**config.mk**
```make
export PLATFORM = ihp-sg13g2
export DESIGN_NAME = execute32
export DESIGN_NICKNAME = d
export VERILOG_FILES = /design/src/rtl/execute32.sv
export SDC_FILE = /design/constraint.sdc
export NUM_CORES = 2
export LEC_CHECK = 0
export BUFFER_PORTS_ARGS = -buffer_cell sg13g2_buf_2
export CAP_MARGIN = 10
export CORE_ASPECT_RATIO = 0.6
export CORE_MARGIN = 20
export CORE_UTILIZATION = 46
export CTS_CLUSTER_DIAMETER = 100
export DETAILED_ROUTE_END_ITERATION = 8
export GPL_TIMING_DRIVEN = 0
export PLACE_DENSITY = 0.58
export SYNTH_ARGS = -nofsm -noshare
export SYNTH_HDL_FRONTEND = slang
export SYNTH_SLANG_ARGS = --single-unit
```
**constraint.sdc**
```tcl
create_clock -name clock -period 9.6 [get_ports clock]
set_clock_uncertainty 0.1 [all_clocks]
set_input_delay 1.92 -clock clock [delete_from_list [all_inputs] [get_ports clock]]
set_output_delay 1.92 -clock clock [all_outputs]
set_load 0.01 [all_outputs]
```
**src/rtl/execute32.sv**
```systemverilog
// execute32: EX stage of the Minisys-1A pipeline (forwarding, ALU, shifter, HI/LO).
// Define DIVIDER_EN to build the sequential divider; without it DIV/DIVU leave HI/LO untouched.
module execute32 #(
  parameter int DIV_CYCLES = 32
) (
  input  logic        clock,
  input  logic        reset,
  input  logic [31:0] EX_opcplus4,
  input  logic [31:0] EX_A,
  input  logic [31:0] EX_B,
  input  logic [31:0] EX_rd_data,
  input  logic [31:0] EX_IMM,
  input  logic [5:0]  EX_func,
  input  logic [5:0]  EX_op,
  input  logic [4:0]  EX_shamt,
  input  logic [4:0]  EX_write_address_0,
  input  logic [4:0]  EX_write_address_1,
  input  logic [1:0]  EX_Aluop,
  input  logic        EX_Sftmd,
  input  logic        EX_Div,
  input  logic        EX_Alusrc,
  input  logic [1:0]  AluAsrc,
  input  logic [1:0]  AluBsrc,
  input  logic [1:0]  AluMsrc,
  input  logic        EX_I_format,
  input  logic        EX_Jrn,
  input  logic        EX_Jalr,
  input  logic        EX_Jal,
  input  logic        EX_Regdst,
  input  logic        EX_Mfhi,
  input  logic        EX_Mflo,
  input  logic        EX_Mthi,
  input  logic        EX_Mtlo,
  input  logic [31:0] EX_MEM_ALU_result,
  input  logic [31:0] Wdata,
  output logic [31:0] rd_data,
  output logic        EX_stall,
  output logic        Zero,
  output logic        Positive,
  output logic        Negative,
  output logic        Overflow,
  output logic        Div_0,
  output logic [4:0]  Waddr,
  output logic [31:0] EX_ALU_result,
  output logic [31:0] EX_rt_data
);

  function automatic logic [31:0] fwd_sel(input logic [1:0] sel, input logic [31:0] reg_val,
                                          input logic [31:0] mem_val, input logic [31:0] wb_val);
    case (sel)
      2'b01:   return mem_val;
      2'b10:   return wb_val;
      default: return reg_val;
    endcase
  endfunction

  logic [31:0] a_fwd, b_fwd, imm_ext, alu_b, add_res, sub_res, alu_out, shift_out;
  logic [31:0] hi, lo, div_hi, div_lo;
  logic [4:0]  sh_amt;
  logic        zero_ext, ovf_add, ovf_sub, alu_ovf, r_type, mult_op, div_zero, div_we;
  logic signed [65:0] product;

  assign a_fwd      = fwd_sel(AluAsrc, EX_A, EX_MEM_ALU_result, Wdata);
  assign b_fwd      = fwd_sel(AluBsrc, EX_B, EX_MEM_ALU_result, Wdata);
  assign EX_rt_data = fwd_sel(AluMsrc, EX_B, EX_MEM_ALU_result, Wdata);

  // Logical immediates and SLTIU treat the 16-bit field as unsigned.
  assign zero_ext = (EX_op == 6'b001100) || (EX_op == 6'b001101) ||
                    (EX_op == 6'b001110) || (EX_op == 6'b001011);
  assign imm_ext  = zero_ext ? {16'h0000, EX_IMM[15:0]} : EX_IMM;
  assign alu_b    = EX_Alusrc ? imm_ext : b_fwd;

  assign add_res = a_fwd + alu_b;
  assign sub_res = a_fwd - alu_b;
  assign ovf_add = (a_fwd[31] == alu_b[31]) && (add_res[31] != a_fwd[31]);
  assign ovf_sub = (a_fwd[31] != alu_b[31]) && (sub_res[31] != a_fwd[31]);

  // NOTE: every always_comb output gets a default first so no path infers a latch.
  always_comb begin
    alu_out = '0;
    alu_ovf = 1'b0;
    case (EX_Aluop)
      2'b00: alu_out = add_res;
      2'b01: alu_out = sub_res;
      2'b10: begin
        if (EX_I_format) begin
          case (EX_op[2:0])
            3'b000: begin alu_out = add_res; alu_ovf = ovf_add; end
            3'b001: alu_out = add_res;
            3'b010: alu_out = {31'b0, $signed(a_fwd) < $signed(alu_b)};
            3'b011: alu_out = {31'b0, a_fwd < alu_b};
            3'b100: alu_out = a_fwd & alu_b;
            3'b101: alu_out = a_fwd | alu_b;
            3'b110: alu_out = a_fwd ^ alu_b;
            default: alu_out = {EX_IMM[15:0], 16'h0000};
          endcase
        end else begin
          case (EX_func)
            6'b100000: begin alu_out = add_res; alu_ovf = ovf_add; end
            6'b100001: alu_out = add_res;
            6'b100010: begin alu_out = sub_res; alu_ovf = ovf_sub; end
            6'b100011: alu_out = sub_res;
            6'b100100: alu_out = a_fwd & alu_b;
            6'b100101: alu_out = a_fwd | alu_b;
            6'b100110: alu_out = a_fwd ^ alu_b;
            6'b100111: alu_out = ~(a_fwd | alu_b);
            6'b101010: alu_out = {31'b0, $signed(a_fwd) < $signed(alu_b)};
            6'b101011: alu_out = {31'b0, a_fwd < alu_b};
            default:   alu_out = '0;
          endcase
        end
      end
      default: alu_out = '0;
    endcase
  end

  // Variable shifts take the amount from rs; fixed shifts from the shamt field.
  assign sh_amt = EX_func[2] ? a_fwd[4:0] : EX_shamt;
  always_comb begin
    shift_out = '0;
    case (EX_func[1:0])
      2'b00:   shift_out = b_fwd << sh_amt;
      2'b10:   shift_out = b_fwd >> sh_amt;
      2'b11:   shift_out = $signed(b_fwd) >>> sh_amt;
      default: shift_out = '0;
    endcase
  end

  assign EX_ALU_result = EX_Sftmd ? shift_out : alu_out;
  assign Overflow      = ~EX_Sftmd & alu_ovf;
  assign Zero          = (EX_ALU_result == 32'h0);
  assign Negative      = a_fwd[31];
  assign Positive      = ~a_fwd[31] & (a_fwd != 32'h0);

  assign Waddr   = EX_Jal ? 5'd31 : ((EX_Regdst || EX_Jalr) ? EX_write_address_1 : EX_write_address_0);
  assign rd_data = (EX_Jal || EX_Jalr) ? EX_opcplus4 :
                   EX_Mfhi ? hi : EX_Mflo ? lo : EX_ALU_result;

  assign r_type   = (EX_Aluop == 2'b10) && !EX_I_format;
  assign mult_op  = r_type && (EX_func[5:1] == 5'b01100);
  assign product  = $signed({~EX_func[0] & a_fwd[31], a_fwd}) * $signed({~EX_func[0] & b_fwd[31], b_fwd});
  assign div_zero = (b_fwd == 32'h0);
  assign Div_0    = EX_Div & div_zero;

`ifdef DIVIDER_EN
  typedef enum logic {DIV_IDLE, DIV_BUSY} div_state_t;
  localparam int CNT_W = $clog2(DIV_CYCLES + 1);

  div_state_t       div_state, div_state_next;
  logic [CNT_W-1:0] div_cnt;
  logic [31:0]      div_rem, div_quo, div_dvs, rem_nx, quo_nx, a_mag, b_mag;
  logic [32:0]      trial;
  logic             div_start, div_last, div_done, neg_q, neg_r, a_neg, b_neg;

  always_ff @(posedge clock or negedge reset) begin
    if (!reset) div_state <= DIV_IDLE;
    else        div_state <= div_state_next;
  end

  always_comb begin
    div_state_next = div_state;
    div_start      = 1'b0;
    div_last       = 1'b0;
    case (div_state)
      DIV_IDLE: if (EX_Div && !div_done && !div_zero) begin
        div_start      = 1'b1;
        div_state_next = DIV_BUSY;
      end
      DIV_BUSY: if (div_cnt == CNT_W'(DIV_CYCLES - 1)) begin
        div_last       = 1'b1;
        div_state_next = DIV_IDLE;
      end
    endcase
  end

  assign a_neg = ~EX_func[0] & a_fwd[31];
  assign b_neg = ~EX_func[0] & b_fwd[31];
  assign a_mag = a_neg ? -a_fwd : a_fwd;
  assign b_mag = b_neg ? -b_fwd : b_fwd;

  // One restoring step: shift the next dividend bit in, keep the difference if it did not go negative.
  assign trial  = {div_rem, div_quo[31]} - {1'b0, div_dvs};
  assign rem_nx = trial[32] ? {div_rem[30:0], div_quo[31]} : trial[31:0];
  assign quo_nx = {div_quo[30:0], ~trial[32]};

  // NOTE: sequential state uses non-blocking assignments so every register samples pre-edge values.
  always_ff @(posedge clock or negedge reset) begin
    if (!reset) begin
      div_rem  <= '0;
      div_quo  <= '0;
      div_dvs  <= '0;
      div_cnt  <= '0;
      neg_q    <= 1'b0;
      neg_r    <= 1'b0;
      div_done <= 1'b0;
    end else begin
      div_done <= div_last;
      if (div_start) begin
        div_rem <= '0;
        div_quo <= a_mag;
        div_dvs <= b_mag;
        div_cnt <= '0;
        neg_q   <= a_neg ^ b_neg;
        neg_r   <= a_neg;
      end else if (div_state == DIV_BUSY) begin
        div_rem <= rem_nx;
        div_quo <= quo_nx;
        div_cnt <= div_cnt + CNT_W'(1);
      end
    end
  end

  assign div_we   = div_last;
  assign div_hi   = neg_r ? -rem_nx : rem_nx;
  assign div_lo   = neg_q ? -quo_nx : quo_nx;
  assign EX_stall = EX_Div & ~div_done & ~div_zero;
`else
  assign div_we   = 1'b0;
  assign div_hi   = '0;
  assign div_lo   = '0;
  assign EX_stall = 1'b0;
`endif

  always_ff @(posedge clock or negedge reset) begin
    if (!reset) begin
      hi <= '0;
      lo <= '0;
    end else if (div_we) begin
      hi <= div_hi;
      lo <= div_lo;
    end else if (mult_op) begin
      hi <= product[63:32];
      lo <= product[31:0];
    end else begin
      if (EX_Mthi) hi <= a_fwd;
      if (EX_Mtlo) lo <= a_fwd;
    end
  end

  logic unused_bits;
  assign unused_bits = &{1'b0, EX_rd_data, EX_Jrn, product[65:64]};

endmodule

```
**ihp-sg13g2_excerpts/config.mk**
```make
# Excerpt of ihp-sg13g2/config.mk
# A value set with ?= is a default, which the design's own settings replace.
export DONT_USE_CELLS += \
sg13g2_lgcp_1 \
sg13g2_sighold \
sg13g2_slgcp_1 \
sg13g2_dfrbp_2
export IO_PLACER_V ?= Metal2
export IO_PLACER_H ?= Metal3
export MIN_ROUTING_LAYER    ?= Metal2
export MAX_ROUTING_LAYER    ?= Metal5
```
**ihp-sg13g2_excerpts/tech.lef**
```lef
# Excerpt of ihp-sg13g2/lef/sg13g2_tech.lef
LAYER Metal1
  TYPE ROUTING ;
  DIRECTION HORIZONTAL ;
  PITCH 0.42 ;
  WIDTH 0.16 ;
END Metal1
LAYER Metal2
  TYPE ROUTING ;
  DIRECTION VERTICAL ;
  PITCH 0.48 ;
  WIDTH 0.20 ;
END Metal2
LAYER Metal3
  TYPE ROUTING ;
  DIRECTION HORIZONTAL ;
  PITCH 0.42 ;
  WIDTH 0.20 ;
END Metal3
LAYER Metal4
  TYPE ROUTING ;
  DIRECTION VERTICAL ;
  PITCH 0.48 ;
  WIDTH 0.20 ;
END Metal4
LAYER Metal5
  TYPE ROUTING ;
  DIRECTION HORIZONTAL ;
  PITCH 0.42 ;
  WIDTH 0.20 ;
END Metal5
# Excerpt of ihp-sg13g2/lef/sg13g2_stdcell.lef
SITE CoreSite
  CLASS CORE ;
  SIZE 0.48 BY 3.78 ;
END CoreSite
```
**ihp-sg13g2_excerpts/setRC.tcl**
```tcl
# Excerpt of ihp-sg13g2/setRC.tcl
# Resistance in kohm and capacitance in pF, per um of wire. Final timing uses extracted values instead.
set_layer_rc -layer Metal2 -resistance 2.53519E-03 -capacitance 1.69121E-04
set_layer_rc -layer Metal3 -resistance 1.54329E-03 -capacitance 1.82832E-04
set_layer_rc -layer Metal4 -resistance 6.31424E-04 -capacitance 1.66454E-04
set_layer_rc -layer Metal5 -resistance 6.84051E-04 -capacitance 8.57431E-05
set_wire_rc -signal -resistance 2.07259E-03 -capacitance 1.73072E-04
set_wire_rc -clock -resistance 2.48603E-03 -capacitance 1.44812E-04
```
**ihp-sg13g2_excerpts/cells.lib**
```liberty
/* An excerpt, not the whole library; the values are those that the flow read. Cells: for some kinds
   of gate, the type with the most total area after synthesis. Some cells of the worst setup path
   after synthesis are included. Delay tables are given for some arcs of that path. Other cells,
   attributes and tables are omitted. */
/* ihp-sg13g2/lib/sg13g2_stdcell_typ_1p20V_25C.lib */
library (sg13g2_stdcell_typ_1p20V_25C) {
  delay_model : table_lookup;
  capacitive_load_unit (1,pf);
  leakage_power_unit : "1pW";
  time_unit : "1ns";
  voltage_unit : "1V";
  input_threshold_pct_fall : 50;
  input_threshold_pct_rise : 50;
  nom_temperature : 25;
  nom_voltage : 1.2;
  output_threshold_pct_fall : 50;
  output_threshold_pct_rise : 50;
  slew_lower_threshold_pct_fall : 20;
  slew_lower_threshold_pct_rise : 20;
  slew_upper_threshold_pct_fall : 80;
  slew_upper_threshold_pct_rise : 80;
  operating_conditions (sg13g2_stdcell_typ_1p20V_25C) {
    process : 1;
    temperature : 25;
    voltage : 1.2;
  }
  lu_table_template (TIMING_DELAY_7x7ds1) {
    variable_1 : input_net_transition;
    variable_2 : total_output_net_capacitance;
  }
  cell (sg13g2_a21oi_1) {
    area : 9.072;
    pin (Y) {
      direction : "output";
      function : "!((A1*A2)+B1)";
      timing () {
        related_pin : "A2";
        timing_sense : negative_unate;
        timing_type : combinational;
        cell_fall (TIMING_DELAY_7x7ds1) {
          index_1 ("0.0186, 0.0966, 0.174, 0.3294, 0.6408, 1.263, 2.5074");
          index_2 ("0.001, 0.0234, 0.039, 0.0648, 0.108, 0.18, 0.3");
          values ( \
            "0.0437264, 0.138243, 0.202253, 0.307777, 0.484323, 0.777835, 1.26719", \
            "0.0725252, 0.175583, 0.240124, 0.345771, 0.522307, 0.816419, 1.30523", \
            "0.0914559, 0.207923, 0.275062, 0.381905, 0.558629, 0.85247, 1.34211", \
            "0.117786, 0.261257, 0.336195, 0.449849, 0.629933, 0.924408, 1.41415", \
            "0.153592, 0.344823, 0.436272, 0.566693, 0.762833, 1.06775, 1.55973", \
            "0.200996, 0.46861, 0.587389, 0.752247, 0.983912, 1.32493, 1.84301", \
            "0.265774, 0.637842, 0.805929, 1.027, 1.32473, 1.73945, 2.33171" \
          );
        }
      }
    }
    pin (A1) {
      direction : "input";
      capacitance : 0.00301392;
    }
    pin (A2) {
      direction : "input";
      capacitance : 0.00304949;
    }
    pin (B1) {
      direction : "input";
      capacitance : 0.00287829;
    }
  }
  cell (sg13g2_buf_8) {
    area : 23.5872;
    pin (X) {
      direction : "output";
      function : "A";
      timing () {
        related_pin : "A";
        timing_sense : positive_unate;
        timing_type : combinational;
        cell_rise (TIMING_DELAY_7x7ds1) {
          index_1 ("0.0186, 0.0966, 0.174, 0.3294, 0.6408, 1.263, 2.5074");
          index_2 ("0.001, 0.1872, 0.312, 0.5184, 0.864, 1.44, 2.4");
          values ( \
            "0.0558704, 0.128711, 0.172578, 0.244419, 0.365035, 0.565099, 0.898737", \
            "0.0936785, 0.167695, 0.211413, 0.283443, 0.403843, 0.604508, 0.938082", \
            "0.118276, 0.194256, 0.23788, 0.309986, 0.430223, 0.630608, 0.964049", \
            "0.153844, 0.234287, 0.277558, 0.348997, 0.468887, 0.668695, 1.00243", \
            "0.202884, 0.292883, 0.335451, 0.406911, 0.526009, 0.725633, 1.05896", \
            "0.269509, 0.377137, 0.419155, 0.489546, 0.608051, 0.806617, 1.13888", \
            "0.359444, 0.487487, 0.536873, 0.606497, 0.725066, 0.923544, 1.25452" \
          );
        }
      }
    }
    pin (A) {
      direction : "input";
      capacitance : 0.00856578;
    }
  }
  cell (sg13g2_nand2_1) {
    area : 7.2576;
    cell_leakage_power : 81.2456;
    pin (Y) {
      direction : "output";
      function : "!(A*B)";
    }
    pin (A) {
      direction : "input";
      capacitance : 0.00288593;
    }
    pin (B) {
      direction : "input";
      capacitance : 0.00297812;
    }
  }
  cell (sg13g2_nand4_1) {
    area : 10.8864;
    pin (Y) {
      direction : "output";
      function : "!(A*B*C*D)";
      timing () {
        related_pin : "D";
        timing_sense : negative_unate;
        timing_type : combinational;
        cell_rise (TIMING_DELAY_7x7ds1) {
          index_1 ("0.0186, 0.0966, 0.174, 0.3294, 0.6408, 1.263, 2.5074");
          index_2 ("0.001, 0.0234, 0.039, 0.0648, 0.108, 0.18, 0.3");
          values ( \
            "0.0341768, 0.100116, 0.144279, 0.215922, 0.335954, 0.535494, 0.867365", \
            "0.0675785, 0.143957, 0.188561, 0.260605, 0.380482, 0.580152, 0.911983", \
            "0.0875561, 0.180406, 0.228904, 0.302921, 0.423152, 0.622513, 0.954425", \
            "0.114669, 0.238489, 0.297781, 0.382214, 0.509177, 0.710683, 1.04267", \
            "0.150398, 0.323961, 0.403129, 0.511877, 0.66282, 0.881918, 1.22168", \
            "0.191884, 0.435827, 0.548341, 0.695211, 0.89544, 1.16492, 1.54821", \
            "0.234669, 0.573732, 0.735272, 0.947858, 1.22359, 1.58963, 2.07837" \
          );
        }
      }
    }
    pin (A) {
      direction : "input";
      capacitance : 0.00287103;
    }
    pin (B) {
      direction : "input";
      capacitance : 0.00301034;
    }
    pin (C) {
      direction : "input";
      capacitance : 0.00302907;
    }
    pin (D) {
      direction : "input";
      capacitance : 0.00299934;
    }
  }
  cell (sg13g2_o21ai_1) {
    area : 9.072;
    cell_leakage_power : 126.64;
    pin (Y) {
      direction : "output";
      function : "!((A1+A2)*B1)";
    }
    pin (A1) {
      direction : "input";
      capacitance : 0.00337155;
    }
    pin (A2) {
      direction : "input";
      capacitance : 0.0033406;
    }
    pin (B1) {
      direction : "input";
      capacitance : 0.00320963;
    }
  }
  cell (sg13g2_xnor2_1) {
    area : 14.5152;
    cell_leakage_power : 194.767;
    pin (Y) {
      direction : "output";
      function : "!(A^B)";
    }
    pin (A) {
      direction : "input";
      capacitance : 0.00562179;
    }
    pin (B) {
      direction : "input";
      capacitance : 0.00508831;
    }
  }
}
```
# Word-level counts from Yosys, hierarchy flattened

Index checks and enable logic that the tools add are counted.

RAM bits: 0
Flip-flop bits (word level): 64
Output and inout bits: 107
Logic and storage cells: 103
Latch bits: 0
Memories kept: 0
ROM bits: 0

$lt $le $gt $ge: 2
Add/sub/neg operators: 2
Divide/modulo/power cells: 0
Shifts and indexed selects: 3
Multipliers: 1
Reduce and logical (&&, ||, !) cells: 21
Equal/unequal tests: 35
Bitwise logic cells: 12
Mux-type cells: 25

Operators by type and width:

| kind                                                                   | count |
|---|---|
| 32-bit 2-to-1 mux                                                      | 11 |
| 32-bit case mux with 8 select lines                                    | 1 |
| 32-bit case mux with 2 select lines                                    | 3 |
| 32-bit case mux with 3 select lines                                    | 2 |
| 32-bit case mux with 6 select lines                                    | 1 |
| 32-bit zero test                                                       | 2 |
| 32-bit less-than comparator                                            | 2 |
| 33-bit by 33-bit multiplier with 64-bit output                         | 1 |
| 6-bit equality test (second input constant)                            | 10 |
| 32-bit adder                                                           | 1 |
| 32-bit AND                                                             | 1 |
| 32-bit NOT                                                             | 1 |
| 32-bit bitwise OR                                                      | 1 |
| 32-bit nonzero test                                                    | 1 |
| 32-bit by 5-bit left shift with 32-bit output                          | 1 |
| 32-bit by 5-bit right shift with 32-bit output                         | 1 |
| 32-bit by 5-bit >>> shifter with 32-bit output                         | 1 |
| 32-bit subtractor                                                      | 1 |
| 32-bit XOR                                                             | 1 |
| 6-bit by 4-bit equality test with 1-bit output (second input constant) | 4 |
| 5-bit 2-to-1 mux                                                       | 3 |
| 2-bit equality test (second input constant)                            | 6 |
| 3-bit equality test (second input constant)                            | 3 |
| 2-bit by 1-bit equality test with 1-bit output (second input constant) | 4 |
| 16 further kinds                                                       | 38 |

# Depth between registers and ports, before layout

Depth after elaboration: 15
Mapped depth: 52
Gate-level depth less buffers: 39

# Worst setup path before layout

OpenSTA, ideal clock, no wires.

Path kind: input to output
From: in AluBsrc[1]
To: out Zero
Stages on the path: 51
Arrival: 6,761 ps
Path slack: 819 ps
Buffers on the path: 14
Cells stage by stage: buf_16 > buf_8 > mux2_1 > mux2_1 > buf_8 > buf_8 > buf_8 > buf_8 > a21oi_1 > buf_2 > a221oi_1 > o21ai_1 > and3_1 > o21ai_1 > buf_2 > a21o_1 > buf_1 > a21oi_1 > [... 15 more ...] > a21oi_1 > nor3_1 > a221oi_1 > o21ai_1 > a21o_1 > and2_1 > buf_2 > a21oi_1 > a21o_1 > buf_1 > o21ai_1 > nand3_1 > nand4_1 > nand2b_1 > a221oi_1 > nor2_1 > or4_1 > nor3_1

Longest elaborated chain between the ends: 10

RTL lines:

| what                                                                                         | line | text |
|---|---|---|
| start: declaration                                                                           | 23   | `input logic [1:0] AluBsrc,` |
| 2-bit equality test / 2-bit by 1-bit equality test with 1-bit output (equally long branches) | 50   | `case (sel)` |
| 32-bit case mux with 2 select lines *                                                        | 50   |  |
| parallel branches: the longest is 6 deep, another holds 32-bit adder                         | n/a  |  |
| 32-bit 2-to-1 mux *                                                                          | 129  | `assign EX_ALU_result = EX_Sftmd ? shift_out : alu_out;` |
| named net EX_ALU_result[0]                                                                   | 44   | `output logic [31:0] EX_ALU_result,` |
| 32-bit zero test *                                                                           | 131  | `assign Zero = (EX_ALU_result == 32'h0);` |
| end: declaration                                                                             | 38   | `output logic Zero,` |

Mark *: on every way through the listed nets, which the timed path passes.

# Worst setup path after layout

From: in AluBsrc[1]
To: out rd_data[3]

Longest elaborated chain between the ends: 12

RTL lines:

| what                                                                                         | line | text |
|---|---|---|
| 2-bit equality test / 2-bit by 1-bit equality test with 1-bit output (equally long branches) | 50   |  |
| 32-bit case mux with 2 select lines *                                                        | 50   |  |
| parallel branches: the longest is 6 deep, another holds 32-bit adder                         | n/a  |  |
| 32-bit 2-to-1 mux *                                                                          | 129  |  |
| 32-bit 2-to-1 mux * (2 in series)                                                            | 137  | `EX_Mfhi ? hi : EX_Mflo ? lo : EX_ALU_result;` |
| 32-bit 2-to-1 mux *                                                                          | 136  | `assign rd_data = (EX_Jal \|\| EX_Jalr) ? EX_opcplus4 :` |
| end: declaration                                                                             | 36   | `output logic [31:0] rd_data,` |

Mark *: on every way between the ends.

# Use of the excerpt's cells after synthesis

Cells by type:

| library cell                  | count  | area (sq um) |
|---|---|---|
| xnor2_1                       | 1,774  | 25,750.0 |
| nand2_1                       | 2,067  | 15,001.5 |
| o21ai_1                       | 1,251  | 11,349.1 |
| a21oi_1                       | 951    | 8,627.5 |
| buf_8                         | 180    | 4,245.7 |
| nand4_1                       | 195    | 2,122.8 |
| types not in the excerpt (34) | 5,802  | 61,978.4 |
| total                         | 12,220 | 129,074.9 |

# Cell delays on the worst setup path before layout

OpenSTA, ideal clock, no wires.

Path kind: input to output
Arrival at the input port: 1.9200 ns

Arc by arc:

| library cell      | pins    | edges        | slew at the input (ns) | load capacitance (pF) | cell delay (ns) | output arrival (ns) |
|---|---|---|---|---|---|---|
| buf_16            | A to X  | rise to rise | 0.0000                 | 0.0827                | 0.0631          | 1.9831 |
| buf_8             | A to X  | rise to rise | 0.0336                 | 0.0510                | 0.0827          | 2.0658 |
| mux2_1            | S to X  | rise to fall | 0.0391                 | 0.0028                | 0.1528          | 2.2187 |
| mux2_1            | A1 to X | fall to fall | 0.0343                 | 0.0084                | 0.1282          | 2.3469 |
| buf_8             | A to X  | fall to fall | 0.0507                 | 0.0372                | 0.0912          | 2.4381 |
| buf_8             | A to X  | fall to fall | 0.0304                 | 0.0370                | 0.0813          | 2.5194 |
| buf_8             | A to X  | fall to fall | 0.0297                 | 0.0369                | 0.0810          | 2.6004 |
| buf_8             | A to X  | fall to fall | 0.0296                 | 0.0373                | 0.0811          | 2.6815 |
| a21oi_1           | A2 to Y | fall to rise | 0.0298                 | 0.0027                | 0.0688          | 2.7503 |
| buf_2             | A to X  | rise to rise | 0.0510                 | 0.0182                | 0.0982          | 2.8485 |
| a221oi_1          | A2 to Y | rise to fall | 0.0494                 | 0.0032                | 0.0781          | 2.9266 |
| o21ai_1           | A2 to Y | fall to rise | 0.0685                 | 0.0085                | 0.1317          | 3.0582 |
| [... 27 more ...] | n/a     | n/a          | n/a                    | n/a                   | n/a             | n/a |
| buf_2             | A to X  | rise to rise | 0.0258                 | 0.0149                | 0.0809          | 5.6690 |
| a21oi_1           | A2 to Y | rise to fall | 0.0423                 | 0.0026                | 0.0593          | 5.7283 |
| a21o_1            | B1 to X | fall to fall | 0.0432                 | 0.0022                | 0.1039          | 5.8322 |
| buf_1             | A to X  | fall to fall | 0.0256                 | 0.0174                | 0.0960          | 5.9283 |
| o21ai_1           | B1 to Y | fall to rise | 0.0622                 | 0.0029                | 0.0471          | 5.9754 |
| nand3_1           | A to Y  | rise to fall | 0.0699                 | 0.0029                | 0.0728          | 6.0481 |
| nand4_1           | D to Y  | fall to rise | 0.0576                 | 0.0031                | 0.0577          | 6.1058 |
| nand2b_1          | B to Y  | rise to fall | 0.0446                 | 0.0030                | 0.0542          | 6.1600 |
| a221oi_1          | A2 to Y | fall to rise | 0.0349                 | 0.0060                | 0.1693          | 6.3293 |
| nor2_1            | B to Y  | rise to fall | 0.1466                 | 0.0124                | 0.0971          | 6.4264 |
| or4_1             | C to X  | fall to fall | 0.0721                 | 0.0028                | 0.1909          | 6.6174 |
| nor3_1            | C to Y  | fall to rise | 0.0417                 | 0.0100                | 0.1436          | 6.7610 |

Arrival: 6.7610 ns
Required time: 7.5800 ns
Path slack: 0.8190 ns

==> qor.csv <==
metric,value,unit
core area,276000,sq um
cell at the slowest stage of the critical path,mux2_2,
final net count,14349,
dominant register cell in the synthesized netlist,dfrbpq_1,
drt first pass iters,6,
initial antenna violation count,1,
highest clock rate,99.3,MHz
final weighted congestion in routability-driven placement,0.642,
least setup slack across all paths after layout,-0.466,ns
detailed placement HPWL,467000,um
number of well taps,0,
Final Max Slew Viols,0,
Die X,724,um
die area,326000,sq um
first-pass GRT wire length,737000,um
total CTS buffers,17,
Critical Path Fanout Max,8,
final critical path time including I/O delays and setup,10.07,ns
"Arr. time, crit path",8.05,ns
Die Ht,450,um
post-CTS clock slew at the launch and capture registers of the worst setup and hold paths,0.02,ns
deepest level of the CTS H-tree,4,
maximum number of pins on one net before global-route repair,17,
unrepaired setup endpoints after global routing,true,
pins over their fanout limit,3,
violation count after the first detailed-routing iteration,7994,
synthesized flop and latch total,64,
sum of negative setup slack,-2.52,ns
remaining global-route overflow,0,
number of max-cap violations,0,
overall global routing resource usage,20.4,%
number of sinks handled by clock tree synthesis,64,
Final Util,54.4,%
Max clock buf depth,2,
class of the most critical hold timing path,flip-flop to flip-flop,
classification of the worst setup path,input pin to output pin,
fraction of layout instances using a drive strength above 1,12.6,%
top-level I/O count,380,
relative slew slack,68.1,%
post-detailed-routing wire length,546000,um
remaining number of nets flagged by the antenna check after routing,0,
final-report hold violation count,0,
required time of the critical path,7.58,ns
average detailed-routed wire length per instance,38.8,um
Port Buffer Count,327,
synthesized netlist cell count,12220,
measured slew at the worst slew-check pin,0.799,ns
layout overhead on the synthesized area,16.6,%
warning count from the yosys run,1,
unique cell type count in the Yosys netlist,40,
# DRC,0,
kind of start point of the critical path,input pin,
fraction of the cycle the final worst path needs,105,%
violations in the final reports,"fanout limit, setup timing",
starting density of the core,46.7,%
slowest cell delay on critical path,0.19,ns
netlist area before placement,129000,sq um
Critical Path Most Common Cell,buf_1,
average cell area after synthesis,10.6,sq um
number of nets in the synthesized netlist,12493,
row cnt,107,
"Clk Latency, worst-skew pair",0.22,ns
number of global-route vias before repair,87781,
DR vias,93716,
Setup crit end kind,output pin,
outcome,finished with violations,
fraction of the yosys area taken by sequential cells,2.43,%
root buffer selected by CTS,buf_16,
clock tree from TritonCTS,done,
post-detailed-route via-to-cell ratio,6.66,
worst-case register-to-register setup slack,8.44,ns
Setup Viol. Count Final,11,
==> what timing repair did <==
action / CTS / global route
endpoints found under the setup margin: 102 / 40
setup buffers: 495 / 455
hold buffers: 0 / 0
pin swaps: 118 / 301
resized for setup: 770 / 450
==> area by class of cell <==
| cell class | count | area (sq um) |
|---|---|---|
| diodes | 2 | 10.9 |
| plain buffers | 1406 | 16400 |
| clock buffers | 17 | 771 |
| fillers | 16980 | 126000 |
| inverters | 263 | 1490 |
| multi-input cells | 10450 | 110000 |
| flip-flops and latches | 64 | 3140 |
| tie cells | 1 | 7.26 |
| repair buffers | 1873 | 18500 |
==> cell usage after synthesis, drive strengths merged (60+ instances only) <==
cell | number | area, sq um
inv | 263 | 1430
or2 | 229 | 2080
buf | 1442 | 15400
and3 | 60 | 762
xor2 | 611 | 8870
nor3 | 170 | 1560
nor2b | 161 | 1460
nor2 | 1013 | 7370
nand2 | 2094 | 15300
mux2 | 337 | 6120
a21o | 326 | 4140
dfrbpq | 64 | 3140
nand2b | 218 | 1980
a21oi | 969 | 8890
nand4 | 195 | 2120
o21ai | 1251 | 11300
a221oi | 130 | 1890
and2 | 258 | 2340
nand3 | 196 | 1780
xnor2 | 1774 | 25700
a22oi | 281 | 3050
==> layer usage <==
layer	track usage, %	share of wire (%)	wire (um)
Metal5	4.66	7.2	39300
Metal4	2.20	7.7	42100
Metal3	39.7	51	280000
Metal2	33.9	34	185000
==> placed cells by master (no fill, tap or decap), types with 253 or more instances in the layout <==
cell,netlist,layout
buf_4,174,302
a21oi_1,951,838
xnor2_1,1774,1774
and2_1,258,253
mux2_1,335,317
buf_1,869,1834
o21ai_1,1251,1251
buf_2,209,793
xor2_1,611,611
buf_8,180,273
a22oi_1,281,281
nand2_1,2067,2036
nor2_1,1008,977
a21o_1,324,319
==> path summary, 6_finish.rpt <==
check                              startpoint  depth (start not counted)            endpoint
max                                AluBsrc[1]                         73          rd_data[3]
min                         lo[1]$_DFFE_PN0P_                          2   lo[1]$_DFFE_PN0P_
max reg2reg                hi[31]$_DFFE_PN0P_                          5  hi[31]$_DFFE_PN0P_
min reg2reg                 lo[1]$_DFFE_PN0P_                          2   lo[1]$_DFFE_PN0P_
max in group asynchronous               reset                          4  hi[21]$_DFFE_PN0P_
min in group asynchronous               reset                          2  lo[17]$_DFFE_PN0P_
==> flip-flops by register name, summed over array words and instances (netlist names) <==
| register | flops |
|---|---|
| lo | 32 |
| hi | 32 |
==> critical path: cells and delay by family <==
family	cells	cell delay, ns
mux	2	0.37
compound gates	8	0.86
buf+inv	61	4.69
simple gates	2	0.13
==> through the flow <==
step / area (sq um) / hold slack, ns / instances / setup slack, ns
global route: 150000 / 0.238 / 14074 / -0.729
global placement: 132000 / 0.190 / 12547 / -0.972
finish: 150000 / 0.211 / 14076 / -0.466
floorplan: 129000 / 0.178 / 12220 / 0.819
detailed placement: 137000 / 0.194 / 13212 / -3.41
CTS: 145000 / 0.201 / 13685 / -0.0994
==> logic make-up after synthesis <==
logic type	synth area share, %
mux	4.77
xor+xnor	26.8
simple gates	30.2
buf+inv	13.1
other cells	0.00562
compound gates	22.7
flops	2.43
Power is not shown: default switching activity piles up to over one toggle a cycle in this logic, so the estimate is an artifact.
